**src/rtl/hazard_stall_ctrl_pkg.sv**
```systemverilog
// ---------------------------------------------------------------------------
// pipeline_pkg
// Shared definitions for the Minisys-1A pipeline interlock controller.
//   md_state_e          : mult/div sequencer states (IDLE, BUSY, DONE)
//   REG_ZERO            : GPR $0, which never creates a dependency
//   *_DEFAULT constants : default EX-stage occupancy of mult/div and the
//                         busy counter width
// Optional feature macro used by the controller: HAZARD_PERF_EN.
// ---------------------------------------------------------------------------
package pipeline_pkg;

    typedef enum logic [1:0] {
        IDLE = 2'd0,
        BUSY = 2'd1,
        DONE = 2'd2
    } md_state_e;

    localparam logic [4:0] REG_ZERO = 5'd0;

    localparam int MULT_CYCLES_DEFAULT = 4;
    localparam int DIV_CYCLES_DEFAULT  = 32;
    localparam int CNT_W_DEFAULT       = 6;

endpackage

```
**src/rtl/hazard_stall_ctrl_if.sv**
```systemverilog
// ---------------------------------------------------------------------------
// hazard_stall_ctrl_if
// Bundle between the pipeline datapath and the interlock controller.
//   master : pipeline side, drives the ID/EX/MEM hazard fields, the mult/div
//            start strobes and Flush; receives the stall/bubble controls.
//   slave  : controller side (hazard_stall_ctrl).
// With HAZARD_PERF_EN defined the bundle also carries three 32-bit
// performance counters (Perf_LU_Cnt, Perf_BL_Cnt, Perf_MD_Cnt).
// ---------------------------------------------------------------------------
interface hazard_stall_ctrl_if;

    logic [4:0] ID_rs;
    logic [4:0] ID_rt;
    logic       ID_UseRs;
    logic       ID_UseRt;
    logic       ID_Branch;
    logic       ID_MulDiv;
    logic       ID_EX_MemRead;
    logic       ID_EX_RegWrite;
    logic [4:0] ID_EX_waddr;
    logic       EX_MEM_MemRead;
    logic [4:0] EX_MEM_waddr;
    logic       EX_MultStart;
    logic       EX_DivStart;
    logic       Flush;

    logic       PC_Stall;
    logic       IF_ID_Stall;
    logic       ID_EX_Stall;
    logic       ID_EX_Bubble;
    logic       EX_MEM_Bubble;
    logic       MulDiv_Busy;
    logic       MulDiv_Done;

`ifdef HAZARD_PERF_EN
    logic [31:0] Perf_LU_Cnt;
    logic [31:0] Perf_BL_Cnt;
    logic [31:0] Perf_MD_Cnt;
`endif

    modport master (
        output ID_rs, ID_rt, ID_UseRs, ID_UseRt, ID_Branch, ID_MulDiv,
               ID_EX_MemRead, ID_EX_RegWrite, ID_EX_waddr,
               EX_MEM_MemRead, EX_MEM_waddr,
               EX_MultStart, EX_DivStart, Flush,
`ifdef HAZARD_PERF_EN
        input  Perf_LU_Cnt, Perf_BL_Cnt, Perf_MD_Cnt,
`endif
        input  PC_Stall, IF_ID_Stall, ID_EX_Stall, ID_EX_Bubble,
               EX_MEM_Bubble, MulDiv_Busy, MulDiv_Done
    );

    modport slave (
        input  ID_rs, ID_rt, ID_UseRs, ID_UseRt, ID_Branch, ID_MulDiv,
               ID_EX_MemRead, ID_EX_RegWrite, ID_EX_waddr,
               EX_MEM_MemRead, EX_MEM_waddr,
               EX_MultStart, EX_DivStart, Flush,
`ifdef HAZARD_PERF_EN
        output Perf_LU_Cnt, Perf_BL_Cnt, Perf_MD_Cnt,
`endif
        output PC_Stall, IF_ID_Stall, ID_EX_Stall, ID_EX_Bubble,
               EX_MEM_Bubble, MulDiv_Busy, MulDiv_Done
    );

endinterface

```
**src/rtl/hazard_stall_ctrl_muldiv_seq.sv**
```systemverilog
// ---------------------------------------------------------------------------
// muldiv_seq
// Mult/div EX-occupancy sequencer. A start loads the counter with N-2; the
// FSM then spends N-2 cycles in BUSY and one cycle in DONE, so together with
// the start cycle the EX stage is occupied for exactly N cycles.
// Ports:
//   clock, resetn  : core clock, asynchronous active-low reset
//   i_mult_start   : mult/multu entering EX
//   i_div_start    : div/divu entering EX (wins over i_mult_start)
//   i_flush        : abandon any in-flight operation, no Done
//   o_busy         : registered, FSM is in BUSY
//   o_done         : registered, FSM is in DONE (HI/LO write cycle)
// ---------------------------------------------------------------------------
module muldiv_seq
    import pipeline_pkg::*;
#(
    parameter int MULT_CYCLES = MULT_CYCLES_DEFAULT,
    parameter int DIV_CYCLES  = DIV_CYCLES_DEFAULT,
    parameter int CNT_W       = CNT_W_DEFAULT
) (
    input  logic clock,
    input  logic resetn,
    input  logic i_mult_start,
    input  logic i_div_start,
    input  logic i_flush,
    output logic o_busy,
    output logic o_done
);

    localparam logic [CNT_W-1:0] MULT_LOAD = CNT_W'(MULT_CYCLES - 2);
    localparam logic [CNT_W-1:0] DIV_LOAD  = CNT_W'(DIV_CYCLES - 2);
    localparam logic [CNT_W-1:0] CNT_ONE   = CNT_W'(1);

    md_state_e        r_state;
    logic [CNT_W-1:0] r_cnt;
    logic             r_busy;
    logic             r_done;

    // A start is only accepted from IDLE or DONE; DONE + start gives a
    // back-to-back operation. A zero load (N=2) skips BUSY entirely.
    // The BUSY exit fires when the counter is about to decrement to zero.
    always_ff @(posedge clock or negedge resetn) begin
        if (!resetn) begin
            r_state <= IDLE;
            r_cnt   <= '0;
            r_busy  <= 1'b0;
            r_done  <= 1'b0;
        end else if (i_flush) begin
            r_state <= IDLE;
            r_cnt   <= '0;
            r_busy  <= 1'b0;
            r_done  <= 1'b0;
        end else begin
            case (r_state)
                IDLE, DONE: begin
                    if (i_div_start || i_mult_start) begin
                        r_cnt <= i_div_start ? DIV_LOAD : MULT_LOAD;
                        if ((i_div_start ? DIV_LOAD : MULT_LOAD) == '0) begin
                            r_state <= DONE;
                            r_busy  <= 1'b0;
                            r_done  <= 1'b1;
                        end else begin
                            r_state <= BUSY;
                            r_busy  <= 1'b1;
                            r_done  <= 1'b0;
                        end
                    end else begin
                        r_state <= IDLE;
                        r_cnt   <= '0;
                        r_busy  <= 1'b0;
                        r_done  <= 1'b0;
                    end
                end
                BUSY: begin
                    if (r_cnt <= CNT_ONE) begin
                        r_state <= DONE;
                        r_cnt   <= '0;
                        r_busy  <= 1'b0;
                        r_done  <= 1'b1;
                    end else begin
                        r_cnt <= r_cnt - CNT_ONE;
                    end
                end
                default: begin
                    r_state <= IDLE;
                    r_cnt   <= '0;
                    r_busy  <= 1'b0;
                    r_done  <= 1'b0;
                end
            endcase
        end
    end

    assign o_busy = r_busy;
    assign o_done = r_done;

endmodule

```
**src/rtl/hazard_stall_ctrl.sv**
```systemverilog
// ---------------------------------------------------------------------------
// hazard_stall_ctrl
// Pipeline interlock controller for the 5-stage Minisys-1A core. Detects the
// hazards forwarding cannot cover (load-use, branch-in-ID after a load,
// mult/div EX occupancy) and drives the PC / IF/ID / ID/EX / EX/MEM
// freeze and bubble controls.
// Ports:
//   clock, resetn : core clock, asynchronous active-low reset
//   hz (slave)    : hazard fields in, stall/bubble/busy/done out
// Optional feature macro HAZARD_PERF_EN: adds the Perf_LU_Cnt, Perf_BL_Cnt
// and Perf_MD_Cnt cycle counters (cleared by reset only, wrap at 2^32).
// ---------------------------------------------------------------------------
module hazard_stall_ctrl
    import pipeline_pkg::*;
#(
    parameter int MULT_CYCLES = MULT_CYCLES_DEFAULT,
    parameter int DIV_CYCLES  = DIV_CYCLES_DEFAULT,
    parameter int CNT_W       = CNT_W_DEFAULT
) (
    input logic           clock,
    input logic           resetn,
    hazard_stall_ctrl_if.slave hz
);

    logic r_armed;
    logic w_md_busy;
    logic w_md_done;
    logic w_lu;
    logic w_bl;
    logic w_live;
    logic w_start;
    logic w_freeze;
    logic w_hazard;
    logic w_unused_id_muldiv;

    // Keeps every output low until the first clock edge after reset release.
    always_ff @(posedge clock or negedge resetn) begin
        if (!resetn) begin
            r_armed <= 1'b0;
        end else begin
            r_armed <= 1'b1;
        end
    end

    // mfhi/mflo need no interlock of their own: they are held by the
    // occupancy freeze and read HI/LO through forwarding after DONE.
    assign w_unused_id_muldiv = hz.ID_MulDiv;

    assign w_lu = hz.ID_EX_MemRead & hz.ID_EX_RegWrite &
                  (hz.ID_EX_waddr != REG_ZERO) &
                  ((hz.ID_UseRs & (hz.ID_rs == hz.ID_EX_waddr)) |
                   (hz.ID_UseRt & (hz.ID_rt == hz.ID_EX_waddr)));

    assign w_bl = hz.ID_Branch & hz.EX_MEM_MemRead &
                  (hz.EX_MEM_waddr != REG_ZERO) &
                  ((hz.ID_UseRs & (hz.ID_rs == hz.EX_MEM_waddr)) |
                   (hz.ID_UseRt & (hz.ID_rt == hz.EX_MEM_waddr)));

    muldiv_seq #(
        .MULT_CYCLES (MULT_CYCLES),
        .DIV_CYCLES  (DIV_CYCLES),
        .CNT_W       (CNT_W)
    ) u_muldiv_seq (
        .clock        (clock),
        .resetn       (resetn),
        .i_mult_start (r_armed & hz.EX_MultStart),
        .i_div_start  (r_armed & hz.EX_DivStart),
        .i_flush      (hz.Flush),
        .o_busy       (w_md_busy),
        .o_done       (w_md_done)
    );

    // Priority: Flush, then mult/div freeze (start cycle or BUSY), then
    // load hazards. The DONE cycle freezes nothing, so a load hazard that was
    // masked during BUSY is seen again there and never lost.
    assign w_live   = r_armed & ~hz.Flush;
    assign w_start  = w_live & ~w_md_busy & (hz.EX_MultStart | hz.EX_DivStart);
    assign w_freeze = w_live & (w_md_busy | w_start);
    assign w_hazard = w_live & ~w_freeze & (w_lu | w_bl);

    assign hz.PC_Stall      = w_freeze | w_hazard;
    assign hz.IF_ID_Stall   = w_freeze | w_hazard;
    assign hz.ID_EX_Stall   = w_freeze;
    assign hz.ID_EX_Bubble  = w_hazard;
    assign hz.EX_MEM_Bubble = w_freeze;
    assign hz.MulDiv_Busy   = w_freeze;
    assign hz.MulDiv_Done   = w_live & w_md_done;

`ifdef HAZARD_PERF_EN
    logic [31:0] r_perf_lu;
    logic [31:0] r_perf_bl;
    logic [31:0] r_perf_md;

    // Flush does not clear these; only reset does.
    always_ff @(posedge clock or negedge resetn) begin
        if (!resetn) begin
            r_perf_lu <= '0;
            r_perf_bl <= '0;
            r_perf_md <= '0;
        end else begin
            if (w_hazard & w_lu) r_perf_lu <= r_perf_lu + 32'd1;
            if (w_hazard & w_bl) r_perf_bl <= r_perf_bl + 32'd1;
            if (w_freeze)        r_perf_md <= r_perf_md + 32'd1;
        end
    end

    assign hz.Perf_LU_Cnt = r_perf_lu;
    assign hz.Perf_BL_Cnt = r_perf_bl;
    assign hz.Perf_MD_Cnt = r_perf_md;
`endif

endmodule

```
**src/flat_wrapper.sv**
```systemverilog
// flat-port wrapper written by rule: the top's interface ports become plain ports
module hazard_stall_ctrl_flat import pipeline_pkg::*;
#(
    parameter int MULT_CYCLES = MULT_CYCLES_DEFAULT,
    parameter int DIV_CYCLES  = DIV_CYCLES_DEFAULT,
    parameter int CNT_W       = CNT_W_DEFAULT
)
  (clock, resetn, hz_ID_rs, hz_ID_rt, hz_ID_UseRs, hz_ID_UseRt, hz_ID_Branch, hz_ID_MulDiv, hz_ID_EX_MemRead, hz_ID_EX_RegWrite, hz_ID_EX_waddr, hz_EX_MEM_MemRead, hz_EX_MEM_waddr, hz_EX_MultStart, hz_EX_DivStart, hz_Flush, hz_PC_Stall, hz_IF_ID_Stall, hz_ID_EX_Stall, hz_ID_EX_Bubble, hz_EX_MEM_Bubble, hz_MulDiv_Busy, hz_MulDiv_Done);
  hazard_stall_ctrl_if hz_i ();
  input logic clock;
  input logic resetn;
  input wire logic [$bits(hz_i.ID_rs)-1:0] hz_ID_rs;
  input wire logic [$bits(hz_i.ID_rt)-1:0] hz_ID_rt;
  input wire logic [$bits(hz_i.ID_UseRs)-1:0] hz_ID_UseRs;
  input wire logic [$bits(hz_i.ID_UseRt)-1:0] hz_ID_UseRt;
  input wire logic [$bits(hz_i.ID_Branch)-1:0] hz_ID_Branch;
  input wire logic [$bits(hz_i.ID_MulDiv)-1:0] hz_ID_MulDiv;
  input wire logic [$bits(hz_i.ID_EX_MemRead)-1:0] hz_ID_EX_MemRead;
  input wire logic [$bits(hz_i.ID_EX_RegWrite)-1:0] hz_ID_EX_RegWrite;
  input wire logic [$bits(hz_i.ID_EX_waddr)-1:0] hz_ID_EX_waddr;
  input wire logic [$bits(hz_i.EX_MEM_MemRead)-1:0] hz_EX_MEM_MemRead;
  input wire logic [$bits(hz_i.EX_MEM_waddr)-1:0] hz_EX_MEM_waddr;
  input wire logic [$bits(hz_i.EX_MultStart)-1:0] hz_EX_MultStart;
  input wire logic [$bits(hz_i.EX_DivStart)-1:0] hz_EX_DivStart;
  input wire logic [$bits(hz_i.Flush)-1:0] hz_Flush;
  output wire logic [$bits(hz_i.PC_Stall)-1:0] hz_PC_Stall;
  output wire logic [$bits(hz_i.IF_ID_Stall)-1:0] hz_IF_ID_Stall;
  output wire logic [$bits(hz_i.ID_EX_Stall)-1:0] hz_ID_EX_Stall;
  output wire logic [$bits(hz_i.ID_EX_Bubble)-1:0] hz_ID_EX_Bubble;
  output wire logic [$bits(hz_i.EX_MEM_Bubble)-1:0] hz_EX_MEM_Bubble;
  output wire logic [$bits(hz_i.MulDiv_Busy)-1:0] hz_MulDiv_Busy;
  output wire logic [$bits(hz_i.MulDiv_Done)-1:0] hz_MulDiv_Done;
  assign hz_i.ID_rs = hz_ID_rs;
  assign hz_i.ID_rt = hz_ID_rt;
  assign hz_i.ID_UseRs = hz_ID_UseRs;
  assign hz_i.ID_UseRt = hz_ID_UseRt;
  assign hz_i.ID_Branch = hz_ID_Branch;
  assign hz_i.ID_MulDiv = hz_ID_MulDiv;
  assign hz_i.ID_EX_MemRead = hz_ID_EX_MemRead;
  assign hz_i.ID_EX_RegWrite = hz_ID_EX_RegWrite;
  assign hz_i.ID_EX_waddr = hz_ID_EX_waddr;
  assign hz_i.EX_MEM_MemRead = hz_EX_MEM_MemRead;
  assign hz_i.EX_MEM_waddr = hz_EX_MEM_waddr;
  assign hz_i.EX_MultStart = hz_EX_MultStart;
  assign hz_i.EX_DivStart = hz_EX_DivStart;
  assign hz_i.Flush = hz_Flush;
  assign hz_PC_Stall = hz_i.PC_Stall;
  assign hz_IF_ID_Stall = hz_i.IF_ID_Stall;
  assign hz_ID_EX_Stall = hz_i.ID_EX_Stall;
  assign hz_ID_EX_Bubble = hz_i.ID_EX_Bubble;
  assign hz_EX_MEM_Bubble = hz_i.EX_MEM_Bubble;
  assign hz_MulDiv_Busy = hz_i.MulDiv_Busy;
  assign hz_MulDiv_Done = hz_i.MulDiv_Done;
  hazard_stall_ctrl #(.MULT_CYCLES(MULT_CYCLES), .DIV_CYCLES(DIV_CYCLES), .CNT_W(CNT_W)) u_core (.clock(clock), .resetn(resetn), .hz(hz_i));
endmodule
```
**config.mk**
```make
export PLATFORM = ihp-sg13g2
export DESIGN_NAME = hazard_stall_ctrl_flat
export DESIGN_NICKNAME = d
export VERILOG_FILES = /design/src/rtl/hazard_stall_ctrl_pkg.sv /design/src/rtl/hazard_stall_ctrl_if.sv /design/src/rtl/hazard_stall_ctrl_muldiv_seq.sv /design/src/rtl/hazard_stall_ctrl.sv /design/src/flat_wrapper.sv
export SDC_FILE = /design/constraint.sdc
export NUM_CORES = 1
export LEC_CHECK = 0
export BUFFER_PORTS_ARGS = -buffer_cell sg13g2_buf_4
export CAP_MARGIN = 30
export CORE_AREA = 25 25 88 91
export DETAILED_ROUTE_END_ITERATION = 8
export DIE_AREA = 0 0 113 116
export PLACE_DENSITY = 0.68
export SYNTH_ARGS = -nofsm -noshare
export SYNTH_HDL_FRONTEND = slang
export SYNTH_SLANG_ARGS = --single-unit
```
**constraint.sdc**
```tcl
create_clock -name clock -period 1 [get_ports clock]
set_input_delay 0.2 -clock clock [delete_from_list [all_inputs] [get_ports clock]]
set_output_delay 0.2 -clock clock [all_outputs]
set_load 0.01 [all_outputs]
```
**ihp-sg13g2_excerpts/config.mk**
```make
# Some lines of ihp-sg13g2/config.mk
# A value set with ?= is a default, which the design's own settings replace.
export DONT_USE_CELLS += \
sg13g2_lgcp_1 \
sg13g2_sighold \
sg13g2_slgcp_1 \
sg13g2_dfrbp_2
export MIN_ROUTING_LAYER    ?= Metal2
export MAX_ROUTING_LAYER    ?= Metal5
```
**ihp-sg13g2_excerpts/tech.lef**
```lef
# Some lines of ihp-sg13g2/lef/sg13g2_tech.lef
LAYER Metal2
  TYPE ROUTING ;
  DIRECTION VERTICAL ;
  PITCH 0.48 ;
  WIDTH 0.20 ;
END Metal2
LAYER Metal3
  TYPE ROUTING ;
  DIRECTION HORIZONTAL ;
  PITCH 0.42 ;
  WIDTH 0.20 ;
END Metal3
LAYER Metal4
  TYPE ROUTING ;
  DIRECTION VERTICAL ;
  PITCH 0.48 ;
  WIDTH 0.20 ;
END Metal4
LAYER Metal5
  TYPE ROUTING ;
  DIRECTION HORIZONTAL ;
  PITCH 0.42 ;
  WIDTH 0.20 ;
END Metal5
# Some lines of ihp-sg13g2/lef/sg13g2_stdcell.lef
SITE CoreSite
  CLASS CORE ;
  SIZE 0.48 BY 3.78 ;
END CoreSite
```
**ihp-sg13g2_excerpts/setRC.tcl**
```tcl
# Some lines of ihp-sg13g2/setRC.tcl
# Resistance in kohm and capacitance in pF, per um of wire. Final timing uses extracted values instead.
set_layer_rc -layer Metal2 -resistance 2.53519E-03 -capacitance 1.69121E-04
set_layer_rc -layer Metal3 -resistance 1.54329E-03 -capacitance 1.82832E-04
set_layer_rc -layer Metal4 -resistance 6.31424E-04 -capacitance 1.66454E-04
set_layer_rc -layer Metal5 -resistance 6.84051E-04 -capacitance 8.57431E-05
set_wire_rc -signal -resistance 2.07259E-03 -capacitance 1.73072E-04
set_wire_rc -clock -resistance 2.48603E-03 -capacitance 1.44812E-04
```
**ihp-sg13g2_excerpts/cells.lib**
```liberty
/* Parts of the Liberty data used for synthesis and timing (excerpt, values as in the source). It
   holds, for a selection of cell families, the type with the most total area after synthesis of run
   1. It also covers part of the worst setup path after synthesis of run 1. Delay tables are given
   for some arcs of that path, cut to the rows and columns near its slews and loads. Where several
   tables fit an arc's edges, the slowest sets its delay; tables that set no delay on this path are
   left out. Further tables are examples, with their first few index points only. Other cells,
   attributes and tables are omitted. */
/* ihp-sg13g2/lib/sg13g2_stdcell_typ_1p20V_25C.lib */
library (sg13g2_stdcell_typ_1p20V_25C) {
  delay_model : table_lookup;
  capacitive_load_unit (1,pf);
  leakage_power_unit : "1pW";
  time_unit : "1ns";
  voltage_unit : "1V";
  input_threshold_pct_fall : 50;
  input_threshold_pct_rise : 50;
  nom_temperature : 25;
  nom_voltage : 1.2;
  output_threshold_pct_fall : 50;
  output_threshold_pct_rise : 50;
  slew_lower_threshold_pct_fall : 20;
  slew_lower_threshold_pct_rise : 20;
  slew_upper_threshold_pct_fall : 80;
  slew_upper_threshold_pct_rise : 80;
  operating_conditions (sg13g2_stdcell_typ_1p20V_25C) {
    process : 1;
    temperature : 25;
    voltage : 1.2;
  }
  lu_table_template (TIMING_DELAY_7x7ds1) {
    variable_1 : input_net_transition;
    variable_2 : total_output_net_capacitance;
  }
  power_lut_template (passive_POWER_7x1ds1) {
    variable_1 : input_transition_time;
  }
  cell (sg13g2_a22oi_1) {
    area : 10.8486;
    pin (Y) {
      direction : "output";
      function : "!((A1*A2)+(B1*B2))";
      max_capacitance : 0.3;
      timing () {
        related_pin : "A1";
        timing_sense : negative_unate;
        timing_type : combinational;
        when : "(A2 * B1)";
        cell_fall (TIMING_DELAY_7x7ds1) {
          index_1 ("0.0186, 0.0966");
          index_2 ("0.001, 0.0234");
          values ( \
            "0.0444888, 0.13967", \
            "0.0760862, 0.181709" \
          );
        }
      }
    }
    pin (A1) {
      direction : "input";
      capacitance : 0.00310361;
    }
    pin (A2) {
      direction : "input";
      capacitance : 0.00309569;
    }
    pin (B1) {
      direction : "input";
      capacitance : 0.00303787;
    }
    pin (B2) {
      direction : "input";
      capacitance : 0.00301539;
    }
  }
  cell (sg13g2_and2_1) {
    area : 9.072;
    cell_leakage_power : 137.61;
    pin (X) {
      direction : "output";
      function : "(A*B)";
      max_capacitance : 0.3;
    }
    pin (A) {
      direction : "input";
      capacitance : 0.00254256;
    }
    pin (B) {
      direction : "input";
      capacitance : 0.00253612;
    }
  }
  cell (sg13g2_buf_1) {
    area : 7.2576;
    pin (X) {
      direction : "output";
      function : "A";
      max_capacitance : 0.3;
      timing () {
        related_pin : "A";
        timing_sense : positive_unate;
        timing_type : combinational;
        cell_rise (TIMING_DELAY_7x7ds1) {
          index_1 ("0.0186, 0.0966, 0.174");
          index_2 ("0.001, 0.0234");
          values ( \
            "0.0497009, 0.115315", \
            "0.0829743, 0.149228", \
            "0.103788, 0.170779" \
          );
        }
      }
    }
    pin (A) {
      direction : "input";
      capacitance : 0.00226339;
    }
  }
  cell (sg13g2_dfrbpq_1) {
    area : 48.9888;
    cell_leakage_power : 510.516;
    pin (Q) {
      direction : "output";
      function : "IQ";
      max_capacitance : 0.3;
    }
    pin (CLK) {
      direction : "input";
      capacitance : 0.00276968;
      internal_power () {
        rise_power (passive_POWER_7x1ds1) {
          index_1 ("0.0186, 0.0966");
          values ( \
            "0.0110468, 0.0106605" \
          );
        }
      }
    }
    pin (D) {
      direction : "input";
      capacitance : 0.00141962;
    }
    pin (RESET_B) {
      direction : "input";
      capacitance : 0.00508666;
    }
    ff (IQ,IQN) {
      clear : "RESET_B'";
      clocked_on : "CLK";
      next_state : "D";
    }
  }
  cell (sg13g2_nand3b_1) {
    area : 12.7008;
    cell_leakage_power : 134.524;
    pin (Y) {
      direction : "output";
      function : "!(!A_N*B*C)";
      max_capacitance : 0.3;
      timing () {
        related_pin : "A_N";
        timing_sense : positive_unate;
        timing_type : combinational;
        cell_fall (TIMING_DELAY_7x7ds1) {
          index_1 ("0.0186, 0.0966");
          index_2 ("0.001, 0.0234, 0.039");
          values ( \
            "0.0761481, 0.214057, 0.307378", \
            "0.107709, 0.245637, 0.339225" \
          );
        }
      }
      timing () {
        related_pin : "C";
        timing_sense : negative_unate;
        timing_type : combinational;
        cell_rise (TIMING_DELAY_7x7ds1) {
          index_1 ("0.0186, 0.0966");
          index_2 ("0.001, 0.0234");
          values ( \
            "0.0315096, 0.0961214", \
            "0.0621269, 0.139847" \
          );
        }
      }
    }
    pin (A_N) {
      direction : "input";
      capacitance : 0.00222256;
    }
    pin (B) {
      direction : "input";
      capacitance : 0.00297309;
    }
    pin (C) {
      direction : "input";
      capacitance : 0.00298984;
    }
  }
  cell (sg13g2_nor4_2) {
    area : 21.7728;
    cell_leakage_power : 199.535;
    pin (Y) {
      direction : "output";
      function : "!(A+B+C+D)";
      max_capacitance : 0.6;
      timing () {
        related_pin : "A";
        timing_sense : negative_unate;
        timing_type : combinational;
        cell_rise (TIMING_DELAY_7x7ds1) {
          index_1 ("0.0186, 0.0966, 0.174");
          index_2 ("0.001, 0.0468");
          values ( \
            "0.111204, 0.386114", \
            "0.13666, 0.41212", \
            "0.153314, 0.431654" \
          );
        }
      }
    }
    pin (A) {
      direction : "input";
      capacitance : 0.00575888;
    }
    pin (B) {
      direction : "input";
      capacitance : 0.00571716;
    }
    pin (C) {
      direction : "input";
      capacitance : 0.00567206;
    }
    pin (D) {
      direction : "input";
      capacitance : 0.00553397;
    }
  }
  cell (sg13g2_xor2_1) {
    area : 14.5152;
    cell_leakage_power : 184.817;
    pin (X) {
      direction : "output";
      function : "(A^B)";
      max_capacitance : 0.3;
      timing () {
        related_pin : "A";
        timing_sense : positive_unate;
        timing_type : combinational;
        when : "!B";
        cell_fall (TIMING_DELAY_7x7ds1) {
          index_1 ("0.0186, 0.0966");
          index_2 ("0.001, 0.0234, 0.039");
          values ( \
            "0.0876569, 0.14919, 0.184604", \
            "0.116582, 0.179129, 0.214719" \
          );
        }
      }
    }
    pin (A) {
      direction : "input";
      capacitance : 0.00574527;
    }
    pin (B) {
      direction : "input";
      capacitance : 0.00513561;
    }
  }
}
```
# --- The excerpt's cells in the synthesized netlist of run 1 ---
synth_cell_usage:
  columns: ["cell", "count", "total_area_um2"]
  rows:
  - ["dfrbpq_1", 9, 440.9]
  - ["xor2_1", 17, 246.8]
  - ["nor4_2", 5, 108.9]
  - ["and2_1", 7, 63.5]
  - ["nand3b_1", 4, 50.8]
  - ["buf_1", 3, 21.8]
  - ["a22oi_1", 2, 21.7]
  - ["other types (16)", 41, 402.8]
  - ["total", 88, 1357.1]

# --- Cell delays on the worst setup path before layout of run 1 ---
# Ideal clock, no wire load.
synth_launch:
  path_kind: "input to output"
  input_arrival_ns: 0.2000
synth_arcs:
  columns: ["cell", "pins", "edge_in_out", "input_slew_ns", "fanout", "load_cap_pF", "cell_delay_ns"]
  rows:
  - ["xor2_1", "A to X", "fall to fall", 0.0000, 1, 0.0058, 0.0940]
  - ["nor4_2", "A to Y", "fall to rise", 0.0523, 1, 0.0031, 0.1347]
  - ["a22oi_1", "A1 to Y", "rise to fall", 0.0913, 2, 0.0044, 0.0899]
  - ["nand3b_1", "A_N to Y", "fall to fall", 0.0635, 1, 0.0029, 0.1058]
  - ["nand3b_1", "C to Y", "fall to rise", 0.0557, 2, 0.0123, 0.0818]
  - ["buf_1", "A to X", "rise to rise", 0.0758, 1, 0.0100, 0.1007]
synth_capture:
  t_arrival_ns: 0.8069
  required_ns: 0.8000
  slack_ns: -0.0069

==> results of run 1 <==
-- critical path, cell delays in order --
cell	delay, ns
buf_16	0.06
xor2_1	0.10
nor4_2	0.17
a22oi_1	0.11
nand3b_1	0.12
nand3b_1	0.07
buf_4	0.11
-- flip-flops by register name (all words and copies together) (netlist names) --
signal,count
u_core.u_muldiv_seq.r_cnt,6
u_core.r_armed,1
u_core.u_muldiv_seq.o_done,1
u_core.u_muldiv_seq.r_state,1
-- layer usage --
metal,vias to the layer above,global-route usage [%]
Metal3,6,5.74
Metal4,0,0
Metal1,405,-
Metal2,309,9.14
Metal5,-,0
-- per-stage QoR --
step                setup TNS [ns]  instances  setup slack (ns)  instance area (um^2)  power, mW
finish                      -0.514        140            -0.156                  2090      0.912
global route                -0.998        140            -0.239                  2090      0.957
CTS                         -0.578        140            -0.160                  2070      0.914
detailed placement          -0.476        135            -0.164                  1970      0.772
global placement            -0.425        135            -0.145                  1970      0.767
floorplan                 -0.00554         88          -0.00554                  1360      0.645
-- how the worst min path moves through the flow --
stage	end	slack (ns)	cells after the start
after floorplan	u_core.u_muldiv_seq.r_cnt[5]	0.26	2
after global placement	u_core.u_muldiv_seq.r_cnt[5]	0.27	2
after detailed placement	u_core.u_muldiv_seq.r_cnt[5]	0.27	2
after CTS	u_core.u_muldiv_seq.r_cnt[0]	0.23	1
after global routing	u_core.u_muldiv_seq.r_cnt[1]	0.22	1
final	u_core.u_muldiv_seq.r_cnt[0]	0.23	1
-- cell families after synthesis --
family | count (synthesis)
simple gates | 37
compound gates | 11
xor+xnor | 23
buf+inv | 7
other cells | 1
flops | 9
-- area by class of cell --
type                       instances  area [um^2]
sequential                         9          441
clock buffer                       3         27.2
clock inverter                     1         5.44
inverter                           4         21.8
tie                                1         7.26
multi-input combinational         71          876
timing repair buffer              51          713
fill                             240         1920
-- synth_stat cells --
cell      count
nand2b_2      1
tiehi         1
dfrbpq_1      9
nor2_1        3
a22oi_1       2
nor4_1        2
and2_1        7
nor3_2        1
a21oi_1       2
a21oi_2       2
xnor2_1       6
buf_1         3
nor4_2        5
o21ai_1       5
nor3_1        1
nand3b_1      4
nand2b_1      2
nor2b_2       1
xor2_1       17
inv_1         4
nand2_1       6
or2_1         2
nor2b_1       2
-- what timing repair did --
action / in CTS / in global routing
resized for setup: 5 / 3
setup buffers: 1 / 0
setup endpoints to repair: 6 / 7
pin swaps: 3 / 3
-- power by group through the flow --
| stage | Sequential, mW | Clock [mW] | Combinational [mW] |
|---|---|---|---|
| 5_1_grt | 0.522 | 0.155 | 0.281 |
| 2_1_floorplan | 0.525 | 0 | 0.120 |
| 3_5_place_dp | 0.528 | 0 | 0.244 |
| 3_3_place_gp | 0.527 | 0 | 0.241 |
| 4_1_cts | 0.521 | 0.137 | 0.257 |
| 6_report | 0.521 | 0.132 | 0.259 |
==> summary.txt, run 1 <==
Status - complete, but fails checks
Failing checks - negative setup slack
Slew margin rel. - 92.7%
DRT Pass-1 Iters - 4
Gr ovfl total - 0
Worst vdd ir - 0.00612 V
Post-synth top area share - 32.5%
Reg power frac - 57.1%
Number of clock sinks - 9
Synthesized area per cell - 15.4 um^2
Num CTS Buffers - 3
Worst EP arrival - 0.96 ns
# hold bufs at CTS - 0
Clock latency on the worst-skew pair - 0.15 ns
Antenna-violating nets left - 0
#FFs+latches synth - 9
Detailed Route Iter0 Violations - 71
Multiplexer area fraction after synthesis - 0%
# H-tree levels - 1
Startpoint Class - input port
Largest net degree at the start of global routing - 7
Final Max Tran Viols - 0
Post-detail-place hpwl - 3.16 mm
Post-synthesis cell type count - 23
Synth warn - 1
Commonest non-fill, non-tap cell in the layout - buf_4
# DRC - 0
Routed vias - 720
ANT cells - 0
Antenna violations before repair - 0
Post-Route WL - 3.46 mm
Starting density of the core - 33.8%
Reg2reg setup slack - 0.18 ns
Clock tree from TritonCTS - built
Final Hold Viols - 0
Reg2Reg Depth - 5
Metal4 WL post-DR - 18 um
GRT Total Usage - 3.64%
Vias/cell - 5.14
Leakage power - 136 nW
Worst Slack Setup Final - -0.156 ns
Clock Path Buffers - 2
Mapped cell area - 0.00136 mm^2
Post-synthesis simple-gate area fraction - 30.8%
Crit path from - hz_ID_EX_waddr[3]
Clk pwr share - 14.5%
Layout Area Growth over Synthesis - 54.1%
Max Freq - 865 MHz
Cells after synthesis - 88
Synth area leader - dfrbpq_1
Top Layer Used - Metal4
Worst-path fanout max - 3
Crit. End Element - output pin
Reg2Reg Capture Point - u_core.u_muldiv_seq.r_cnt[3]
Fin crit period - 1.16 ns
Crit path required time - 0.80 ns
Largest family of logic cells by synthesized area - simple AND/OR/NAND/NOR gates
DIE WIDTH - 113 um
Tap cells - 0
Metal3 Routed Length - 1.61 mm
Post-Syn Nets - 120
Kind of critical path - in -> out
Complex-gate fraction of the synthesized area - 8.42%
Row cnt - 17
XOR/XNOR Fraction of Synth Area - 24.6%
Worst R2R Start - u_core.r_armed
Synth area leaders - dfrbpq_1 (32%), xor2_1 (18%), nor4_2 (8.0%), xnor2_1 (6.4%), and2_1 (4.7%)
Number of port buffers - 37
Ratio of cells with drive above 1 in the final layout - 37.1%
Crit path to - hz_IF_ID_Stall
Most frequent cells in the layout - buf_4 (33), xor2_1 (17), buf_1 (13), dfrbpq_1 (9), and2_1 (7)
Core Area - 0.00401 mm^2
Routed len/inst - 24.7 um
Clock tree root buffer cell - buf_2
Max-fanout violation count - 0
Wire length of the first global-routing pass - 5.21 mm
Final Cycle Share - 116%
Internal power - 730 uW
Sequential share of the synthesized area - 32.5%
Vias in the first global route - 772
Final core occ - 52.2%
GPL Wtd Cong - 0.575
WHS - 0.229 ns
Max_cap viols - 0
Share of total power in combinational logic - 28.4%
Post-Route Skew - 0.000177 ns
Metal2 WL - 1.83 mm
HP Class - in -> async
DIE HEIGHT - 116 um
Post-layout net count - 173
Pwr/cell area - 436 mW/mm^2
Worst-Margin Slew - 0.184 ns
Switching power - 182 uW
RSZ-0062 raised after global routing - yes
Switching share of total power - 20.0%
I/O pin cnt - 39
Die footprint - 0.0131 mm^2
Finish-stage setup viols - 6
Clock-pin slew on the worst setup and hold paths - 0.05 ns
No activity file was read; power rests on OpenSTA's default activity.
==> run 2: changes to the inputs <==
--- a/config.mk
+++ b/config.mk
@@ -13,4 +13,5 @@
 export PLACE_DENSITY = 0.68
 export SYNTH_ARGS = -nofsm -noshare
 export SYNTH_HDL_FRONTEND = slang
+export SYNTH_HIERARCHICAL = 1
 export SYNTH_SLANG_ARGS = --single-unit
==> summary.txt, run 2 <==
Status - complete, but fails checks
Failing checks - negative setup slack
Metal3 Routed Length - 1.68 mm
# H-tree levels - 1
Clk pwr share - 14.4%
XOR/XNOR Fraction of Synth Area - 24.6%
Tap cells - 0
Number of port buffers - 37
Crit-path slowest cell - nor4_2
Synth area leader - dfrbpq_1
Leakage power - 136 nW
Layout Area Growth over Synthesis - 59.0%
Final instance area - 0.00216 mm^2
Worst EP arrival - 0.96 ns
Share of total power in combinational logic - 30.0%
Post-detail-place hpwl - 3.13 mm
Max_cap viols - 0
Area taken by flip-flops and latches - 443 um^2
Switching share of total power - 21.2%
Worst Slack Setup Final - -0.163 ns
Max FFs per register - 6
Post-layout net count - 170
Clock latency on the worst-skew pair - 0.16 ns
Reg2Reg Depth - 4
Finish-stage setup viols - 3
Slew margin rel. - 90.5%
# hold bufs at CTS - 0
Wire length of the first global-routing pass - 5.41 mm
Max Freq - 860 MHz
Synth warn - 5
Complex-gate fraction of the synthesized area - 9.07%
Synthesized area per cell - 15.3 um^2
Crit path from - hz_EX_MEM_waddr[2]
Sequential share of the synthesized area - 32.4%
Worst-Margin Slew - 0.237 ns
Num CTS Buffers - 3
Internal power - 755 uW
#FFs+latches synth - 9
Crit path required time - 0.80 ns
Final Cycle Share - 116%
Reg2reg setup slack - 0.20 ns
Reg2Reg Capture Point - u_core/u_muldiv_seq/r_cnt[4]
Core Area - 0.00401 mm^2
Cells after synthesis - 89
Crit. End Element - output pin
Worst vdd ir - 0.00555 V
Gr ovfl total - 0
Final Max Tran Viols - 0
Fin crit period - 1.16 ns
Antenna violations before repair - 0
ANT cells - 0
Worst path depth - 7
Largest family of logic cells by synthesized area - simple AND/OR/NAND/NOR gates
Metal2 WL - 1.85 mm
Worst R2R Start - u_core/u_muldiv_seq/r_cnt[1]
Largest net degree at the start of global routing - 7
Post-Syn Nets - 121
Post-Route WL - 3.59 mm
Startpoint Class - input port
HP Class - in -> reg
Multi-input logic area - 882 um^2
CP top delay family - simple AND/OR/NAND/NOR gates
RSZ-0062 raised after global routing - yes
Ratio of cells with drive above 1 in the final layout - 40.9%
Row cnt - 17
Vias in the first global route - 791
Die footprint - 0.0131 mm^2
Placed instance area - 0.00195 mm^2
Switching power - 203 uW
Place WS - -0.171 ns
DRT Pass-1 Iters - 4
Top reg by flops - u_core/u_muldiv_seq/r_cnt
Post-synthesis cell type count - 22
Clock tree root buffer cell - buf_2
Multiplexer area fraction after synthesis - 0%
Detailed Route Iter0 Violations - 68
Worst-path fanout max - 3
Mapped cell area - 0.00136 mm^2
Metal4 WL post-DR - 49 um
I/O pin cnt - 39
DIE WIDTH - 113 um
WHS - 0.193 ns
Hold Path Stages - 2
Routed vias - 769
Crit path to - hz_IF_ID_Stall
Post-synthesis simple-gate area fraction - 30.2%
Number of clock sinks - 9
Clock tree from TritonCTS - built
Antenna-violating nets left - 0
WP buf/inv - 2
Final Hold Viols - 0
Top-count cell post-synth - xor2_1
Critical path's largest stage delay - 0.17 ns
# DRC - 0
Fillers - 221
Most frequent cells in the layout - buf_4 (28), xor2_1 (17), buf_1 (8), dfrbpq_1 (8)
Post-CTS Setup Inserts - 0
Clock-pin slew on the worst setup and hold paths - 0.05 ns
Total chip power - 958 uW
Vias/cell - 5.61
Max-fanout violation count - 0
Kind of critical path - in -> out
Routed len/inst - 26.2 um
GPL Wtd Cong - 0.572
Commonest non-fill, non-tap cell in the layout - buf_4
Clock Path Buffers - 2
Post-synth top area share - 32.4%
Pwr/cell area - 443 mW/mm^2
Synth area leaders - dfrbpq_1 (32%), xor2_1 (18%), nor4_2 (6.4%), xnor2_1 (6.4%), and2_1 (4.7%)
GRT Total Usage - 3.82%
Synth top cells by count - xor2_1 (17), dfrbpq_1 (9), and2_1 (7)
DIE HEIGHT - 116 um
Starting density of the core - 33.9%
Synth Flop Type - dfrbpq_1
Critical path cell sequence - buf_4, xor2_1, nor4_2, a22oi_1, nand3b_1, nand3b_1, buf_4
Reg power frac - 55.6%
Post-Route Skew - 0.00339 ns
-- run 2: cell types whose count changed after synthesis, sizes merged --
| cell | before | now |
|---|---|---|
| nor2 | 3 | 2 |
| nand2 | 6 | 7 |
| nor4 | 7 | 8 |
| o21ai | 5 | 6 |
| nand3b | 4 | 3 |
| nor3 | 2 | 3 |
| or2 | 2 | 0 |
| nor2b | 3 | 4 |
-- run 2: layer usage --
layer | GRT usage [%] | vias to the layer above | part of all wire (%)
Metal1 | - | 401 | -
Metal2 | 9.74 | 356 | 52
Metal3 | 5.91 | 12 | 47
Metal4 | 0 | 0 | 1.4
Metal5 | 0 | - | 0
-- run 2: logic make-up after synthesis --
kind of cell           after synthesis
AND/OR/NAND/NOR                     37
XOR/XNOR                            23
AO/OA/AOI/OAI                       12
flip-flops                           9
buffers and inverters                7
other                                1
-- run 2: through the flow --
stage	utilization, %	setup TNS (ns)	cells
floorplan	-	-0.00759	89
CTS	51.5	-0.476	137
detailed placement	48.6	-0.494	133
global route	53.9	-0.769	137
finish	53.9	-0.471	137
global placement	48.6	-0.506	133
-- run 2: layout make-up --
type	count	share of cell area, %
clock buffer	3	1.26
sequential	9	20.5
tie	1	0.336
timing repair buffer	47	35.9
clock inverter	1	0.252
inverter	4	1.01
multi-input combinational	72	40.8
-- run 2: how the worst min path moves through the flow --
stage / from / to / slack [ns]
after global placement: u_core/u_muldiv_seq/r_cnt[5] / u_core/u_muldiv_seq/r_cnt[5] / 0.26
after detailed placement: u_core/u_muldiv_seq/r_cnt[5] / u_core/u_muldiv_seq/r_cnt[5] / 0.27
final: hz_Flush / u_core/u_muldiv_seq/r_state[1] / 0.19
after floorplan: u_core/u_muldiv_seq/r_cnt[5] / u_core/u_muldiv_seq/r_cnt[5] / 0.25
after CTS: hz_Flush / u_core/u_muldiv_seq/r_state[1] / 0.18
after global routing: hz_Flush / u_core/u_muldiv_seq/r_state[1] / 0.18
-- run 2: timing repair --
item,CTS,global route
setup endpoints to repair,6,7
gates resized for setup,8,11
pin swaps,6,3
-- run 2: power groups by stage --
stage | Clock, mW | Sequential [mW] | Combinational [mW]
global route | 0.162 | 0.534 | 0.310
CTS | 0.141 | 0.530 | 0.265
detailed placement | 0 | 0.538 | 0.249
floorplan | 0 | 0.534 | 0.125
finish | 0.138 | 0.532 | 0.287
global placement | 0 | 0.537 | 0.245
